[src/rtl/ext_tid_alloc_ipa_if.sv]
// Request/grant and release handshake between the MCHAN external command path
// and the EXT TID allocator.
interface ext_tid_alloc_ipa_if #(
  parameter int unsigned EXT_TID_WIDTH = 4
);
  logic                     req_valid;
  logic                     req_ready;
  logic                     tid_valid;
  logic [EXT_TID_WIDTH-1:0] tid;
  logic                     rel_valid;
  logic [EXT_TID_WIDTH-1:0] rel_tid;

  modport master (
    output req_valid, rel_valid, rel_tid,
    input  req_ready, tid_valid, tid
  );

  modport slave (
    input  req_valid, rel_valid, rel_tid,
    output req_ready, tid_valid, tid
  );
endinterface

[src/rtl/ext_tid_alloc_ipa.sv]
// EXT TID allocator for the MCHAN external opcode buffer: grants the lowest free
// TID, recycles TIDs on response completion, throttles and supports flush/drain.
module ext_tid_alloc_ipa #(
  parameter int unsigned EXT_TID_WIDTH   = 4,
  parameter int unsigned MAX_OUTSTANDING = 16
) (
  input  logic                   clk_i,
  input  logic                   rst_ni,
  ext_tid_alloc_ipa_if.slave     tid_bus,
  input  logic                   flush_req_i,
  output logic                   flush_ack_o,
  output logic [EXT_TID_WIDTH:0] outstanding_o,
  output logic                   err_o
);

  localparam int unsigned NTID  = 2 ** EXT_TID_WIDTH;
  localparam int unsigned CNT_W = EXT_TID_WIDTH + 1;
  localparam logic [CNT_W-1:0] MAX_CNT = CNT_W'(MAX_OUTSTANDING);
  localparam logic [NTID-1:0]  ONE_HOT0 = NTID'(1);

  if (MAX_OUTSTANDING < 1 || MAX_OUTSTANDING > NTID) begin : g_bad_max
    $error("ext_tid_alloc_ipa: MAX_OUTSTANDING must be in 1..2**EXT_TID_WIDTH");
  end

  typedef enum logic [1:0] {
    ST_RUN     = 2'd0,
    ST_DRAIN   = 2'd1,
    ST_DRAINED = 2'd2
  } state_t;

  state_t                   r_state;
  logic [NTID-1:0]          r_busy;
  logic [CNT_W-1:0]         r_cnt;
  logic                     r_err;

  logic [EXT_TID_WIDTH-1:0] w_free_tid;
  logic                     w_any_free;
  logic                     w_ready;
  logic                     w_grant;
  logic                     w_rel_hit;
  logic                     w_rel_legal;
  logic                     w_rel_illegal;
  logic [NTID-1:0]          w_set_mask;
  logic [NTID-1:0]          w_clr_mask;
  logic [CNT_W-1:0]         w_cnt_nxt;

  // Lowest-index free TID; scanning downward lets the lowest index win.
  always_comb begin
    w_free_tid = '0;
    w_any_free = 1'b0;
    for (int i = int'(NTID) - 1; i >= 0; i--) begin
      if (!r_busy[i]) begin
        w_free_tid = EXT_TID_WIDTH'(i);
        w_any_free = 1'b1;
      end
    end
  end

  assign w_ready       = (r_state == ST_RUN) && (r_cnt < MAX_CNT) && w_any_free;
  assign w_grant       = tid_bus.req_valid && w_ready;
  assign w_rel_hit     = r_busy[tid_bus.rel_tid];
  assign w_rel_legal   = tid_bus.rel_valid && w_rel_hit;
  assign w_rel_illegal = tid_bus.rel_valid && !w_rel_hit;

  // A released TID is busy during its release cycle, so the grant never picks it.
  assign w_set_mask = w_grant     ? (ONE_HOT0 << w_free_tid)      : '0;
  assign w_clr_mask = w_rel_legal ? (ONE_HOT0 << tid_bus.rel_tid) : '0;

  always_comb begin
    w_cnt_nxt = r_cnt;
    if (w_grant && !w_rel_legal) begin
      w_cnt_nxt = r_cnt + CNT_W'(1);
    end else if (w_rel_legal && !w_grant) begin
      w_cnt_nxt = r_cnt - CNT_W'(1);
    end
  end

  always_ff @(posedge clk_i or negedge rst_ni) begin
    if (!rst_ni) begin
      r_busy <= '0;
      r_cnt  <= '0;
      r_err  <= 1'b0;
    end else begin
      r_busy <= (r_busy | w_set_mask) & ~w_clr_mask;
      r_cnt  <= w_cnt_nxt;
      r_err  <= w_rel_illegal;
    end
  end

  // Flush/drain control; drain completion looks at the registered count.
  always_ff @(posedge clk_i or negedge rst_ni) begin
    if (!rst_ni) begin
      r_state <= ST_RUN;
    end else begin
      case (r_state)
        ST_RUN: begin
          if (flush_req_i) begin
            r_state <= ST_DRAIN;
          end
        end
        ST_DRAIN: begin
          if (!flush_req_i) begin
            r_state <= ST_RUN;
          end else if (r_cnt == '0) begin
            r_state <= ST_DRAINED;
          end
        end
        ST_DRAINED: begin
          if (!flush_req_i) begin
            r_state <= ST_RUN;
          end
        end
        default: r_state <= ST_RUN;
      endcase
    end
  end

  assign tid_bus.req_ready = w_ready;
  assign tid_bus.tid_valid = w_grant;
  assign tid_bus.tid       = w_free_tid;
  assign flush_ack_o       = (r_state == ST_DRAINED);
  assign outstanding_o     = r_cnt;
  assign err_o             = r_err;

endmodule
[src/flat_wrapper.sv]
// flat-port wrapper written by rule: the top's interface ports become plain ports
module ext_tid_alloc_ipa_flat 
#(
  parameter int unsigned EXT_TID_WIDTH   = 4,
  parameter int unsigned MAX_OUTSTANDING = 16
)
  (clk_i, rst_ni, flush_req_i, flush_ack_o, outstanding_o, err_o, tid_bus_req_valid, tid_bus_rel_valid, tid_bus_rel_tid, tid_bus_req_ready, tid_bus_tid_valid, tid_bus_tid);
  ext_tid_alloc_ipa_if #(.EXT_TID_WIDTH(EXT_TID_WIDTH)) tid_bus_i ();
  input  logic clk_i;
  input  logic rst_ni;
  input  logic flush_req_i;
  output logic flush_ack_o;
  output logic [EXT_TID_WIDTH:0] outstanding_o;
  output logic err_o;
  input wire logic [$bits(tid_bus_i.req_valid)-1:0] tid_bus_req_valid;
  input wire logic [$bits(tid_bus_i.rel_valid)-1:0] tid_bus_rel_valid;
  input wire logic [$bits(tid_bus_i.rel_tid)-1:0] tid_bus_rel_tid;
  output wire logic [$bits(tid_bus_i.req_ready)-1:0] tid_bus_req_ready;
  output wire logic [$bits(tid_bus_i.tid_valid)-1:0] tid_bus_tid_valid;
  output wire logic [$bits(tid_bus_i.tid)-1:0] tid_bus_tid;
  assign tid_bus_i.req_valid = tid_bus_req_valid;
  assign tid_bus_i.rel_valid = tid_bus_rel_valid;
  assign tid_bus_i.rel_tid = tid_bus_rel_tid;
  assign tid_bus_req_ready = tid_bus_i.req_ready;
  assign tid_bus_tid_valid = tid_bus_i.tid_valid;
  assign tid_bus_tid = tid_bus_i.tid;
  ext_tid_alloc_ipa #(.EXT_TID_WIDTH(EXT_TID_WIDTH), .MAX_OUTSTANDING(MAX_OUTSTANDING)) u_core (.clk_i(clk_i), .rst_ni(rst_ni), .tid_bus(tid_bus_i), .flush_req_i(flush_req_i), .flush_ack_o(flush_ack_o), .outstanding_o(outstanding_o), .err_o(err_o));
endmodule
[config.mk]
export PLATFORM = ihp-sg13g2
export DESIGN_NAME = ext_tid_alloc_ipa_flat
export DESIGN_NICKNAME = d
export VERILOG_FILES = /design/src/rtl/ext_tid_alloc_ipa_if.sv /design/src/rtl/ext_tid_alloc_ipa.sv /design/src/flat_wrapper.sv
export SDC_FILE = /design/constraint.sdc
export NUM_CORES = 1
export LEC_CHECK = 0
export BUFFER_PORTS_ARGS = -buffer_cell sg13g2_buf_1
export CORE_ASPECT_RATIO = 0.75
export CORE_MARGIN = 18
export CORE_UTILIZATION = 25
export DETAILED_ROUTE_END_ITERATION = 10
export PLACE_DENSITY = 0.4
export RECOVER_POWER = 50
export REMOVE_ABC_BUFFERS = 1
export SYNTH_ARGS = -nofsm -noshare
export SYNTH_HDL_FRONTEND = slang
export SYNTH_SLANG_ARGS = --single-unit
[constraint.sdc]
create_clock -name clk_i -period 1.5 [get_ports clk_i]
set_clock_uncertainty 0.05 [all_clocks]
set_input_delay 0.075 -clock clk_i [delete_from_list [all_inputs] [get_ports clk_i]]
set_output_delay 0.075 -clock clk_i [all_outputs]
set_load 0.02 [all_outputs]
## Word-level counts from Yosys, hierarchy flattened

Cells that the tools add are included.

- Bits in registers: 24
- Input port bits: 9
- Output and inout bits: 13
- Logic and storage cells: 75

- Add/sub/neg operators: 2
- $lt $le $gt $ge: 2
- Equality and inequality tests: 5
- Shifts and indexed selects: 2
- Mux-type cells: 43
- Bitwise operators: 3
- Reduce and logical (&&, ||, !) cells: 14

Operators with widths:

| cell | number |
|---|---|
| 2-to-1 mux 4 bit | 16 |
| 2-to-1 mux 16 bit | 2 |
| left shift 1 x 4 -> 16 bit (first input constant) | 2 |
| 2-to-1 mux 1 bit | 17 |
| bitwise AND 16 bit | 1 |
| inverter 16 bit | 1 |
| bitwise OR 16 bit | 1 |
| 2-to-1 mux 5 bit | 2 |
| 2-to-1 mux 2 bit | 4 |
| logical AND 1 bit | 7 |
| case mux 2 bit (3 select lines) | 1 |
| adder 5 x 1 -> 5 bit (second input constant) | 1 |
| zero test 5 bit | 1 |
| less-than comparator 4 x 5 -> 1 bit (second input constant) | 1 |
| less-than comparator 5 bit (second input constant) | 1 |
| subtractor 5 x 1 -> 5 bit (second input constant) | 1 |
| binary-select mux 1 bit (select 4 bit) | 1 |
| != test 2 bit (second input constant) | 2 |
| zero test 1 bit | 3 |
| != test 3 x 2 -> 1 bit (second input constant) | 1 |
| AND reduction 3 bit | 1 |
| == test 2 x 1 -> 1 bit (second input constant) | 1 |
| == test 2 bit (second input constant) | 1 |
| zero test 2 bit | 1 |
| nonzero test 2 bit | 1 |

## Depth between registers and ports, before layout

Gate-level depths: netlist (run 1).

- Depth after elaboration: 22
- Gate-level depth with buffers: 7
- Depth with buffers taken out: 6

## Worst setup path before layout (run 1)

Ideal clock, no wire load.

- Kind: flip-flop to flip-flop
- From: reg u_core.r_busy[0]
- To: reg u_core.r_cnt[2] (netlist: u_core.outstanding_o[2])
- Setup time: 0.125 ns
- Data arrival time: 1.116 ns
- Required time: 1.325 ns
- Path slack: 0.209 ns
- Stages on the path, launching flop included: 7
- Path through: dfrbpq_1 nand4_1 nor4_2 nor2_2 or3_1 mux2_1 xnor2_1

- Longest elaborated chain between the ends: 6
- Elaborated cells on any way between the ends: 12

RTL lines:

| element | line | RTL |
|---|---|---|
| start: declaration | ext_tid_alloc_ipa.sv:32 | `logic [NTID-1:0] r_busy;` |
| start signal: assignment | ext_tid_alloc_ipa.sv:84 | `r_busy <= (r_busy \| w_set_mask) & ~w_clr_mask;` |
| 2-to-1 mux 1 bit (*) | ext_tid_alloc_ipa.sv:52 | `if (!r_busy[i]) begin` |
| logical AND 1 bit (*) | ext_tid_alloc_ipa.sv:59 | `assign w_ready = (r_state == ST_RUN) && (r_cnt < MAX_CNT) && w_any_free;` |
| logical AND 1 bit (*) | ext_tid_alloc_ipa.sv:60 | `assign w_grant = tid_bus.req_valid && w_ready;` |
| net tid_bus_tid_valid | flat_wrapper.sv:19 | `output wire logic [$bits(tid_bus_i.tid_valid)-1:0] tid_bus_tid_valid;` |
| zero test 1 bit | ext_tid_alloc_ipa.sv:73 | `end else if (w_rel_legal && !w_grant) begin` |
| logical AND 1 bit | ext_tid_alloc_ipa.sv:73 |  |
| nonzero test 2 bit (no source line) | -- |  |
| end signal: assignment | ext_tid_alloc_ipa.sv:85 | `r_cnt <= w_cnt_nxt;` |
| end: declaration | ext_tid_alloc_ipa.sv:33 | `logic [CNT_W-1:0] r_cnt;` |

Mark *: on every way through the listed nets, which the timed path passes. The rest lies on a longest branch. The select of a mux whose other input is x is not followed.
A chain may end at the register's enable or synchronous reset.

## Worst setup path in the final report (run 1)

- From: reg u_core.r_busy[11]
- To: reg u_core.r_busy[12]

- Longest elaborated chain between the ends: 17
- Elaborated cells on any way between the ends: 35

RTL lines:

| element | line | RTL |
|---|---|---|
| 2-to-1 mux 1 bit (12 in a row) | ext_tid_alloc_ipa.sv:52 |  |
| logical AND 1 bit | ext_tid_alloc_ipa.sv:59 |  |
| logical AND 1 bit | ext_tid_alloc_ipa.sv:60 |  |
| 2-to-1 mux 16 bit | ext_tid_alloc_ipa.sv:66 | `assign w_set_mask = w_grant ? (ONE_HOT0 << w_free_tid) : '0;` |
| bitwise OR 16 bit | ext_tid_alloc_ipa.sv:84 |  |
| bitwise AND 16 bit (*) | ext_tid_alloc_ipa.sv:84 |  |

Every way passes the cells marked *; elsewhere a longest branch is shown, timed or not. The select of a mux whose other input is x is not followed.

==> metrics.txt, run 1 <==
share of layout cells above drive strength 1 5.88%; post-synthesis average cell area 15.7 µm²; Pins Over Slew Limit 0; CP Launch Type flip-flop; r2r endpoint u_core.r_busy[12]; average detailed-routed wire length per instance 28.3 µm; largest incremental delay on the critical path around 0.24 ns; min-delay src tid_bus_rel_tid[1]; critical path's most frequent cell buf_1; Worst Tran Pin Value 0.251 ns; required time worst endpoint between 1.5 and 2 ns; number of distinct library cells after synthesis 30; first-pass GRT wire length 9550 µm; maximum clock frequency 700 MHz; number of top-level pins 22; Final Total Pwr roughly 2.3 mW; leak pwr 470 nW; post-synthesis to final-layout area growth 13.9%; DRC marker count from the first detailed-route iteration 95; clock period minus worst slack roughly 1.4 ns; Die Span Y ~130 µm; Top Family by Delay on Critical Path simple AND/OR/NAND/NOR gates; Core Footprint roughly 11000 µm²; residual overflow from global routing 0; startpoint of the most critical register-to-register path u_core.r_busy[11]; buffer and inverter count on the worst path 3; # diodes 0; sequential fraction of the synthesis area 42.7%; utilization after layout 29.8%; number of antenna violations at the first check in global routing 0; path type of the worst min-delay path primary input to flip-flop; number of sinks on the clock net 24; Switching Share 30.7%; Final period util 95.2%; tap cell count 0; total die area 20000 µm²; pre-CTS setup slack 0.0982 ns; Clock transition at path regs about 0.060 ns; RD Place Congestion between 0.4 and 0.5; clock tree root driver cell buf_4; type of the worst setup path flip-flop to flip-flop; Die Span X 157 µm; data arrival time of the critical path 1.44 ns; CTS buffer count 5; non-filler instance count after layout ~220; buffer levels on the longest clock path 2; flip-flop cell with the highest count after synthesis dfrbpq_1; Rel. slew slack 90.0%; internal power contribution around 1.6 mW; net switching power of the design 0.696 mW; drt drc 0; routed wire length 6250 µm; TritonCTS clock tree built; maximum number of pins on one net before global-route repair 9; cell with the largest stage delay on the worst path dfrbpq_1; series of cell instances along the critical path nand4_1, buf_1, nand2b_1, nor3_1, buf_1, inv_1, or3_1, a22oi_1; Port-buffer cells 21; maximum ir drop on the vdd rail 8.39 mV; Placement Rows 23; number of detailed-route iterations in the first pass 4; worst setup slack after layout 0.0719 ns; vias after detailed routing 1461; H-tree Lvls 2; Total Routing Usage GR 4.35%; clock latency of the later-clocked register in the worst-skew pair 0.20 ns; clock group share of total power 12.3%; Power Dens Cells ~720 nW/µm²; depth of the critical timing path with buffers and inverters included 8; instance count after placement with tap cells included about 210; capture point of the critical path u_core.r_busy[12]; post-synthesis instance area around 2800 µm²; effective utilization at floorplan 26.2%; via count of the first global-routing pass 1473; via-per-instance ratio 6.61; Hold Violations, Final 0; NumNets Final 232; post-detail-place hpwl 5000 µm; final setup violation count 0; Synth Instances 175; run status finished, final reports clean; max-cap viol count 0; largest fanout on the critical path 4; depth of the most critical reg-to-reg path 8; residual antenna-violating net count after detailed routing 0; FF+latch count, synth 24; Sum Neg Setup Slack 0 ns; crit path capture type flip-flop; share of power burned in combinational logic roughly 28%; sequential fraction of design power 60.1%; first element of the critical path u_core.r_busy[11]; reg-to-reg setup timing slack between 0.07 and 0.08 ns; yosys synthesis warning count 1; pins over their fanout limit 0
## state kept, by name, indices dropped and copies added (netlist names)
signal and cells:
u_core.r_busy 16, u_core.outstanding_o 5, u_core.r_state 2, u_core.err_o 1
## cells in the mapped netlist, types with 2 or more instances
cell / count / share of area (%)
dfrbpq_1: 24 / 43
mux2_1: 5 / 3.3
nand3b_1: 6 / 2.8
and3_1: 2 / 0.92
or3_1: 3 / 1.4
nand4_1: 4 / 1.6
a21o_1: 2 / 0.92
nand2_2: 2 / 0.79
o21ai_1: 6 / 2.0
nand2b_1: 6 / 2.0
a22oi_1: 13 / 5.1
nand2_1: 3 / 0.79
nor3_1: 4 / 1.3
nor2b_1: 7 / 2.3
inv_1: 19 / 3.8
mux4_1: 4 / 5.5
and4_1: 2 / 1.1
nand3_1: 13 / 4.3
nor2_1: 18 / 4.7
buf_1: 2 / 0.53
xnor2_1: 4 / 2.1
and2_1: 7 / 2.3
a21oi_1: 12 / 4.0
## cells in the final DEF, fill, tap and decap left out, drive strengths merged, types with 7 or more instances in the layout
master / synthesis / final
buf: 4 / 48
dfrbpq: 24 / 24
inv: 19 / 19
nor2: 19 / 19
nand3: 13 / 13
a22oi: 13 / 13
a21oi: 12 / 12
and2: 7 / 7
nor2b: 7 / 7
## metal layers
metal | up-vias | GRT usage, % | wire [µm]
Metal5 | - | 0 | 44
Metal4 | 6 | 0 | 132
Metal2 | 683 | 9.19 | 2950
Metal1 | 735 | - | -
Metal3 | 37 | 8.27 | 3120
## timing repair
action,4_1_cts,5_1_grt
hold buffers,2,0
hold endpoints to repair,3,0
setup endpoints to repair,0,4
resized for setup,0,2
setup buffers,0,5
## stage by stage
| step | cell area (µm²) | hold WS (ns) |
|---|---|---|
| floorplan | 2710 | 0.111 |
| global placement | 2980 | 0.191 |
| detailed placement | 2980 | 0.191 |
| CTS | 3090 | 0.0623 |
| global route | 3140 | 0.0654 |
| finish | 3140 | 0.0691 |
## logic make-up (layout without fill, tap and decap cells)
| logic type | count (synthesis) | count (layout) | synth area share [%] |
|---|---|---|---|
| compound gates | 34 | 34 | 12.5 |
| buf+inv | 23 | 69 | 5.47 |
| simple gates | 80 | 80 | 27.9 |
| xor+xnor | 5 | 5 | 2.63 |
| mux | 9 | 9 | 8.82 |
| flops | 24 | 24 | 42.7 |
## worst min path at each step
stage          slack, ns  cells after the start                 to
6_report            0.07                      3       u_core.err_o
5_1_grt             0.07                      3       u_core.err_o
4_1_cts             0.06                      3       u_core.err_o
3_5_place_dp        0.19                      2  u_core.r_state[1]
3_3_place_gp        0.19                      3  u_core.r_state[0]
2_1_floorplan       0.11                      2  u_core.r_state[0]
## power by group through the flow
stage	Clock (mW)	Sequential (mW)	Combinational [mW]
after floorplan	0	1.35	0.382
after global placement	0	1.38	0.623
after detailed placement	0	1.37	0.617
after CTS	0.280	1.36	0.623
after global routing	0.301	1.39	0.693
final	0.278	1.36	0.628
## layout make-up
| class | count | area (µm²) |
|---|---|---|
| fill | 713 | 7380 |
| multi-input combinational | 128 | 1430 |
| sequential | 24 | 1180 |
| timing repair buffer | 45 | 357 |
| inverter | 19 | 103 |
| clock buffer | 5 | 72.6 |
## worst register-to-register path, stage by stage (launching register included)
cell      delay [ns]
dfrbpq_1        0.24
nand4_1         0.23
buf_1           0.13
nand2b_1        0.10
nor3_1          0.15
buf_1           0.14
inv_1           0.04
or3_1           0.12
a22oi_1         0.08
No activity file was read; power rests on OpenSTA's default activity.
==> inputs of run 2 (changes only) <==
--- a/config.mk
+++ b/config.mk
@@ -7,8 +7,9 @@
 export LEC_CHECK = 0
 export BUFFER_PORTS_ARGS = -buffer_cell sg13g2_buf_1
 export CORE_ASPECT_RATIO = 0.75
-export CORE_MARGIN = 18
+export CORE_MARGIN = 25
 export CORE_UTILIZATION = 25
+export CTS_BUF_LIST = sg13g2_buf_2
 export DETAILED_ROUTE_END_ITERATION = 10
 export PLACE_DENSITY = 0.4
 export RECOVER_POWER = 50
==> metrics.txt, run 2 (synthesis results as in run 1) <==
CTS buffer count 5 (unchanged); clock period minus worst slack 1.39 ns (-0.0370 ns); Largest register FFs 16 (unchanged); final setup violation count 0 (unchanged); crit path capture type primary output; number of top-level pins 22 (unchanged); required time worst endpoint 1.37 ns (-0.15 ns); share of layout cells above drive strength 1 4.98% (-0.90 points); register containing the most flip-flops in the final layout u_core.r_busy; via-per-instance ratio 6.53 (-1.2%); largest fanout on the critical path 7 (+3); final worst hold slack 0.0471 ns (-0.0220 ns); clock tree root driver cell buf_2; NumNets Final 232 (unchanged); tap cell count 0 (unchanged); utilization after layout 29.7% (-0.16 points); Pins Over Slew Limit 0 (unchanged); post-synthesis to final-layout area growth 12.8%; pins over their fanout limit 0 (unchanged); leak pwr 468 nW (-0.36%); Hold Violations, Final 0 (unchanged); post-detail-place hpwl 5100 µm (+2.1%); Power Dens Cells 706 nW/µm² (-2.3%); Port-buffer cells 21 (unchanged); total die area 24100 µm² (+21%); Rel. slew slack 90.2% (+0.19 points); number of detailed-route iterations in the first pass 4 (unchanged); Core Footprint 10500 µm² (-0.40%); first-pass GRT wire length 9890 µm (+3.5%); max-cap viol count 0 (unchanged); Final period util 92.7% (-2.5 points); residual antenna-violating net count after detailed routing 0 (unchanged); # diodes 0 (unchanged); average detailed-routed wire length per instance 28.5 µm (+0.77%); RSZ-0062 raised after global routing false; CP Launch Type flip-flop; TritonCTS clock tree built; drt drc 0 (unchanged); residual overflow from global routing 0 (unchanged); DRC marker count from the first detailed-route iteration 96 (+1.1%); Clock transition at path regs 0.07 ns (about the same); number of sinks on the clock net 24 (unchanged); Placement Rows 23 (unchanged); leading cell type in the layout, fill and taps excluded buf_1; number of antenna violations at the first check in global routing 0 (unchanged); maximum clock frequency 719 MHz (+2.7%); maximum ir drop on the vdd rail 5.82 mV (-31%); data arrival time of the critical path 1.27 ns (-0.17 ns); Die Span X 171 µm (+8.9%); clock latency of the later-clocked register in the worst-skew pair 0.21 ns (about the same); buffer levels on the longest clock path 2 (unchanged); Die Span Y 141 µm (+11%); run status finished, final reports clean; routed wire length 6300 µm (+0.77%); effective utilization at floorplan 26.3% (+0.10 points); Final Total Pwr 2.20 mW (-3.2%); H-tree Lvls 2 (unchanged); highest-count cells in the layout ignoring fill and taps buf_1, dfrbpq_1, inv_1; instance count after placement with tap cells included 212 (+1.4%); non-filler instance count after layout 221 (unchanged); Sum Neg Setup Slack 0 ns (unchanged); path type of the worst min-delay path primary input to flip-flop; RD Place Congestion 0.474 (+6.5%); vias after detailed routing 1443 (-1.2%); Worst Tran Pin Value 0.246 ns (-0.00466 ns); Total Routing Usage GR 3.64% (-0.71 points); maximum number of pins on one net before global-route repair 9 (unchanged); type of the worst setup path flip-flop to primary output; via count of the first global-routing pass 1531 (+3.9%)
## run 2: cell types whose count changed in the layout (fill, tap and decap cells not counted)
cell,before,now
buf_1,39,42
buf_2,3,5
buf_4,6,1
nor2_1,18,17
nor2_2,1,2
## run 2: critical path, stage by stage, from the launching register on
cell and delay [ns]:
dfrbpq_1 0.25, nor2b_1 0.10, o21ai_1 0.15, nand2_1 0.08, a221oi_1 0.21, buf_1 0.14
buf_1 0.13
## run 2: path summary, 6_finish.rpt
path / startpoint / to / slack [ns] / cells after the start
setup / recovery: u_core.r_busy[7] / tid_bus_tid[0] / 0.11 / 6
hold / removal: tid_bus_rel_tid[1] / u_core.err_o / 0.05 / 3
setup reg to reg: u_core.r_busy[10] / u_core.r_busy[12] / 0.11 / 8
hold reg to reg: u_core.r_state[0] / u_core.r_state[0] / 0.26 / 1
max in group asynchronous: rst_ni / u_core.r_busy[0] / 0.94 / 2
min in group asynchronous: rst_ni / u_core.r_busy[4] / 0.15 / 1
## run 2: final cells by class
type / count / area (µm²)
Clock buffer: 5 / 45.4
Fill cell: 712 / 7360
Inverter: 19 / 103
Multi-Input combinational cell: 128 / 1430
Sequential cell: 24 / 1180
Timing Repair Buffer: 45 / 352
## run 2: through the flow
step	area (µm²)	worst slack, ns
finish	3110	0.109
global placement	3010	0.0402
floorplan	2710	0.152
global route	3110	0.00331
detailed placement	3010	0.100
CTS	3080	0.0898
## run 2: routing by layer
metal / global-route usage, % / up-vias / wire, µm
Metal1: - / 734 / -
Metal2: 8.67 / 662 / 3130
Metal3: 6.16 / 47 / 2950
Metal4: 0 / 0 / 224
Metal5: 0 / - / 0
## run 2: where the power goes
group	total [mW]	internal [mW]	switching (mW)
Combinational	0.652	0.282	0.370
Clock	0.204	0.0671	0.136
Sequential	1.34	1.17	0.174
## run 2: what timing repair did
action,4_1_cts,5_1_grt
setup buffers,0,2
gates resized for setup,0,1
hold buffers,2,0
endpoints found under the hold margin,3,0
endpoints found under the setup margin,0,5
==> inputs of run 3 (changes only) <==
==> constraint.sdc (replaced) <==
create_clock -name clk_i -period 1.4 [get_ports clk_i]
set_clock_uncertainty 0.05 [all_clocks]
set_input_delay 0.07 -clock clk_i [delete_from_list [all_inputs] [get_ports clk_i]]
set_output_delay 0.07 -clock clk_i [all_outputs]
set_load 0.02 [all_outputs]
==> metrics.txt, run 3 (synthesis results as in run 1) <==
run status finished, final reports clean; series of cell instances along the critical path nand4_1, buf_1, nand2b_1, nor3_1, buf_2, inv_1, or3_1, a22oi_1; highest-count cells in the layout ignoring fill and taps buf_1, inv_1, nor2_1; reg-to-reg setup timing slack 0.04 ns (-0.07 ns); post-synthesis to final-layout area growth 19.7%; H-tree Lvls 2 (unchanged); Die Span X 171 µm (unchanged); buffer and inverter count on the worst path 3 (+1); Total Routing Usage GR 3.66% (+0.016 points); register containing the most flip-flops in the final layout u_core.r_busy; clock tree root driver cell buf_2; tap cell count 0 (unchanged); RSZ-0062 raised after global routing true; via count of the first global-routing pass 1547 (+1.0%); NumNets Final 247 (+6.5%); Worst Tran Pin Value 0.241 ns (-0.00469 ns); maximum clock frequency 734 MHz; TritonCTS clock tree built; Top Family by Delay on Critical Path simple AND/OR/NAND/NOR gates; number of top-level pins 22 (unchanged); clock period minus worst slack 1.36 ns; RD Place Congestion 0.476 (+0.49%); required time worst endpoint 1.44 ns (+0.07 ns); Core Footprint 10500 µm² (unchanged); pins over their fanout limit 0 (unchanged); leading cell type in the layout, fill and taps excluded buf_1; maximum number of pins on one net before global-route repair 9 (unchanged); Pins Over Slew Limit 0 (unchanged); routed wire length 6560 µm (+4.1%); non-filler instance count after layout 236 (+6.8%); DRC marker count from the first detailed-route iteration 62 (-35%); residual overflow from global routing 0 (unchanged); residual antenna-violating net count after detailed routing 0 (unchanged); effective utilization at floorplan 26.3% (unchanged); type of the worst setup path flip-flop to flip-flop; final worst hold slack 0.0472 ns (+0.0000895 ns); maximum ir drop on the vdd rail 5.20 mV (-11%); leak pwr 456 nW (-2.6%); instance count after placement with tap cells included 221 (+4.2%); buffer levels on the longest clock path 2 (unchanged); Clock transition at path regs 0.08 ns (about the same); Hold Violations, Final 0 (unchanged); Final period util 97.3%; routing usage on Metal4 0% (unchanged); drt drc 0 (unchanged); total die area 24100 µm² (unchanged); pre-CTS setup slack 0.0473 ns (-0.0527 ns); crit path capture type flip-flop; Final Total Pwr 2.45 mW (+11%); fill cell instance count of the final layout 732 (+2.8%); cell with the largest stage delay on the worst path dfrbpq_1; worst setup slack after layout 0.0383 ns (-0.0706 ns); most used routing layer Metal2; placed standard-cell area 3110 µm² (+3.5%); CTS buffer count 5 (unchanged); utilization after layout 31.5% (+1.8 points); via-per-instance ratio 6.24 (-4.5%); average detailed-routed wire length per instance 27.8 µm (-2.5%); Metal3 track demand over resource in global routing 6.50% (+0.34 points); max-cap viol count 0 (unchanged); number of antenna violations at the first check in global routing 0 (unchanged); largest incremental delay on the critical path 0.24 ns (about the same); Sum Neg Setup Slack 0 ns (unchanged); cell area after layout 3300 µm² (+6.1%); largest fanout on the critical path 4 (-3); data arrival time of the critical path 1.40 ns (+0.13 ns); Metal2 usage 8.31% (-0.36 points); share of layout cells above drive strength 1 14.0% (+9.0 points); Placement Rows 23 (unchanged); clock latency of the later-clocked register in the worst-skew pair 0.21 ns (about the same); Power Dens Cells 741 nW/µm² (+5.0%); post-detail-place hpwl 5190 µm (+1.7%); first-pass GRT wire length 9890 µm (unchanged); CP Launch Type flip-flop; Rel. slew slack 90.4% (+0.19 points); final setup violation count 0 (unchanged); path type of the worst min-delay path primary input to flip-flop; Port-buffer cells 21 (unchanged); Die Span Y 141 µm (unchanged); # diodes 0 (unchanged); Largest register FFs 16 (unchanged); number of sinks on the clock net 24 (unchanged); number of detailed-route iterations in the first pass 4 (unchanged); vias after detailed routing 1472 (+2.0%)
run 3: cell types whose count changed in the layout (fill, tap and decap cells not counted), moves of 3 or more:
cell,change
buf_8,+3
dfrbpq_2,+11
dfrbpq_1,-11
buf_1,+3
buf_2,+9
run 3: power by group:
part | internal [mW] | switching [mW]
Sequential | 1.27 | 0.195
Combinational | 0.349 | 0.399
Clock | 0.0723 | 0.159
Total | 1.69 | 0.753
run 3: path summary, 6_finish.rpt:
| path | endpoint | from | cells past startpoint |
|---|---|---|---|
| setup / recovery | u_core.r_busy[12] | u_core.r_busy[2] | 8 |
| hold / removal | u_core.err_o | tid_bus_rel_tid[1] | 3 |
| setup reg to reg | u_core.r_busy[12] | u_core.r_busy[2] | 8 |
| hold reg to reg | u_core.r_busy[10] | u_core.r_busy[10] | 2 |
| max in group asynchronous | u_core.outstanding_o[2] | rst_ni | 2 |
| min in group asynchronous | u_core.r_busy[5] | rst_ni | 1 |
run 3: area by class of cell:
| type | count | area, µm² | share of cell area (%) |
|---|---|---|---|
| timing repair buffer | 60 | 526 | 15.9 |
| multi-input combinational | 128 | 1430 | 43.3 |
| inverter | 19 | 103 | 3.13 |
| sequential | 24 | 1200 | 36.2 |
| clock buffer | 5 | 45.4 | 1.37 |
run 3: timing repair:
| action | in CTS | in global routing |
|---|---|---|
| pin swaps | 1 | 11 |
| gates resized for setup | 1 | 17 |
| hold endpoints to repair | 3 | 0 |
| setup buffers | 0 | 9 |
| hold buffers | 2 | 0 |
| cloned | 0 | 0 |
| setup endpoints to repair | 1 | 18 |
run 3: per-layer routing:
layer	wire [µm]	part of all wire (%)	vias to the layer above
Metal5	0	0	-
Metal4	54	0.82	0
Metal3	3170	48	16
Metal2	3330	51	691
Metal1	-	-	765
run 3: worst register-to-register path: stages, from the launching register on:
cell and delay, ns:
dfrbpq_1 0.24, nand4_1 0.21, buf_1 0.13, nand2b_1 0.10, nor3_1 0.14, buf_2 0.14
inv_1 0.04, or3_1 0.13, a22oi_1 0.07
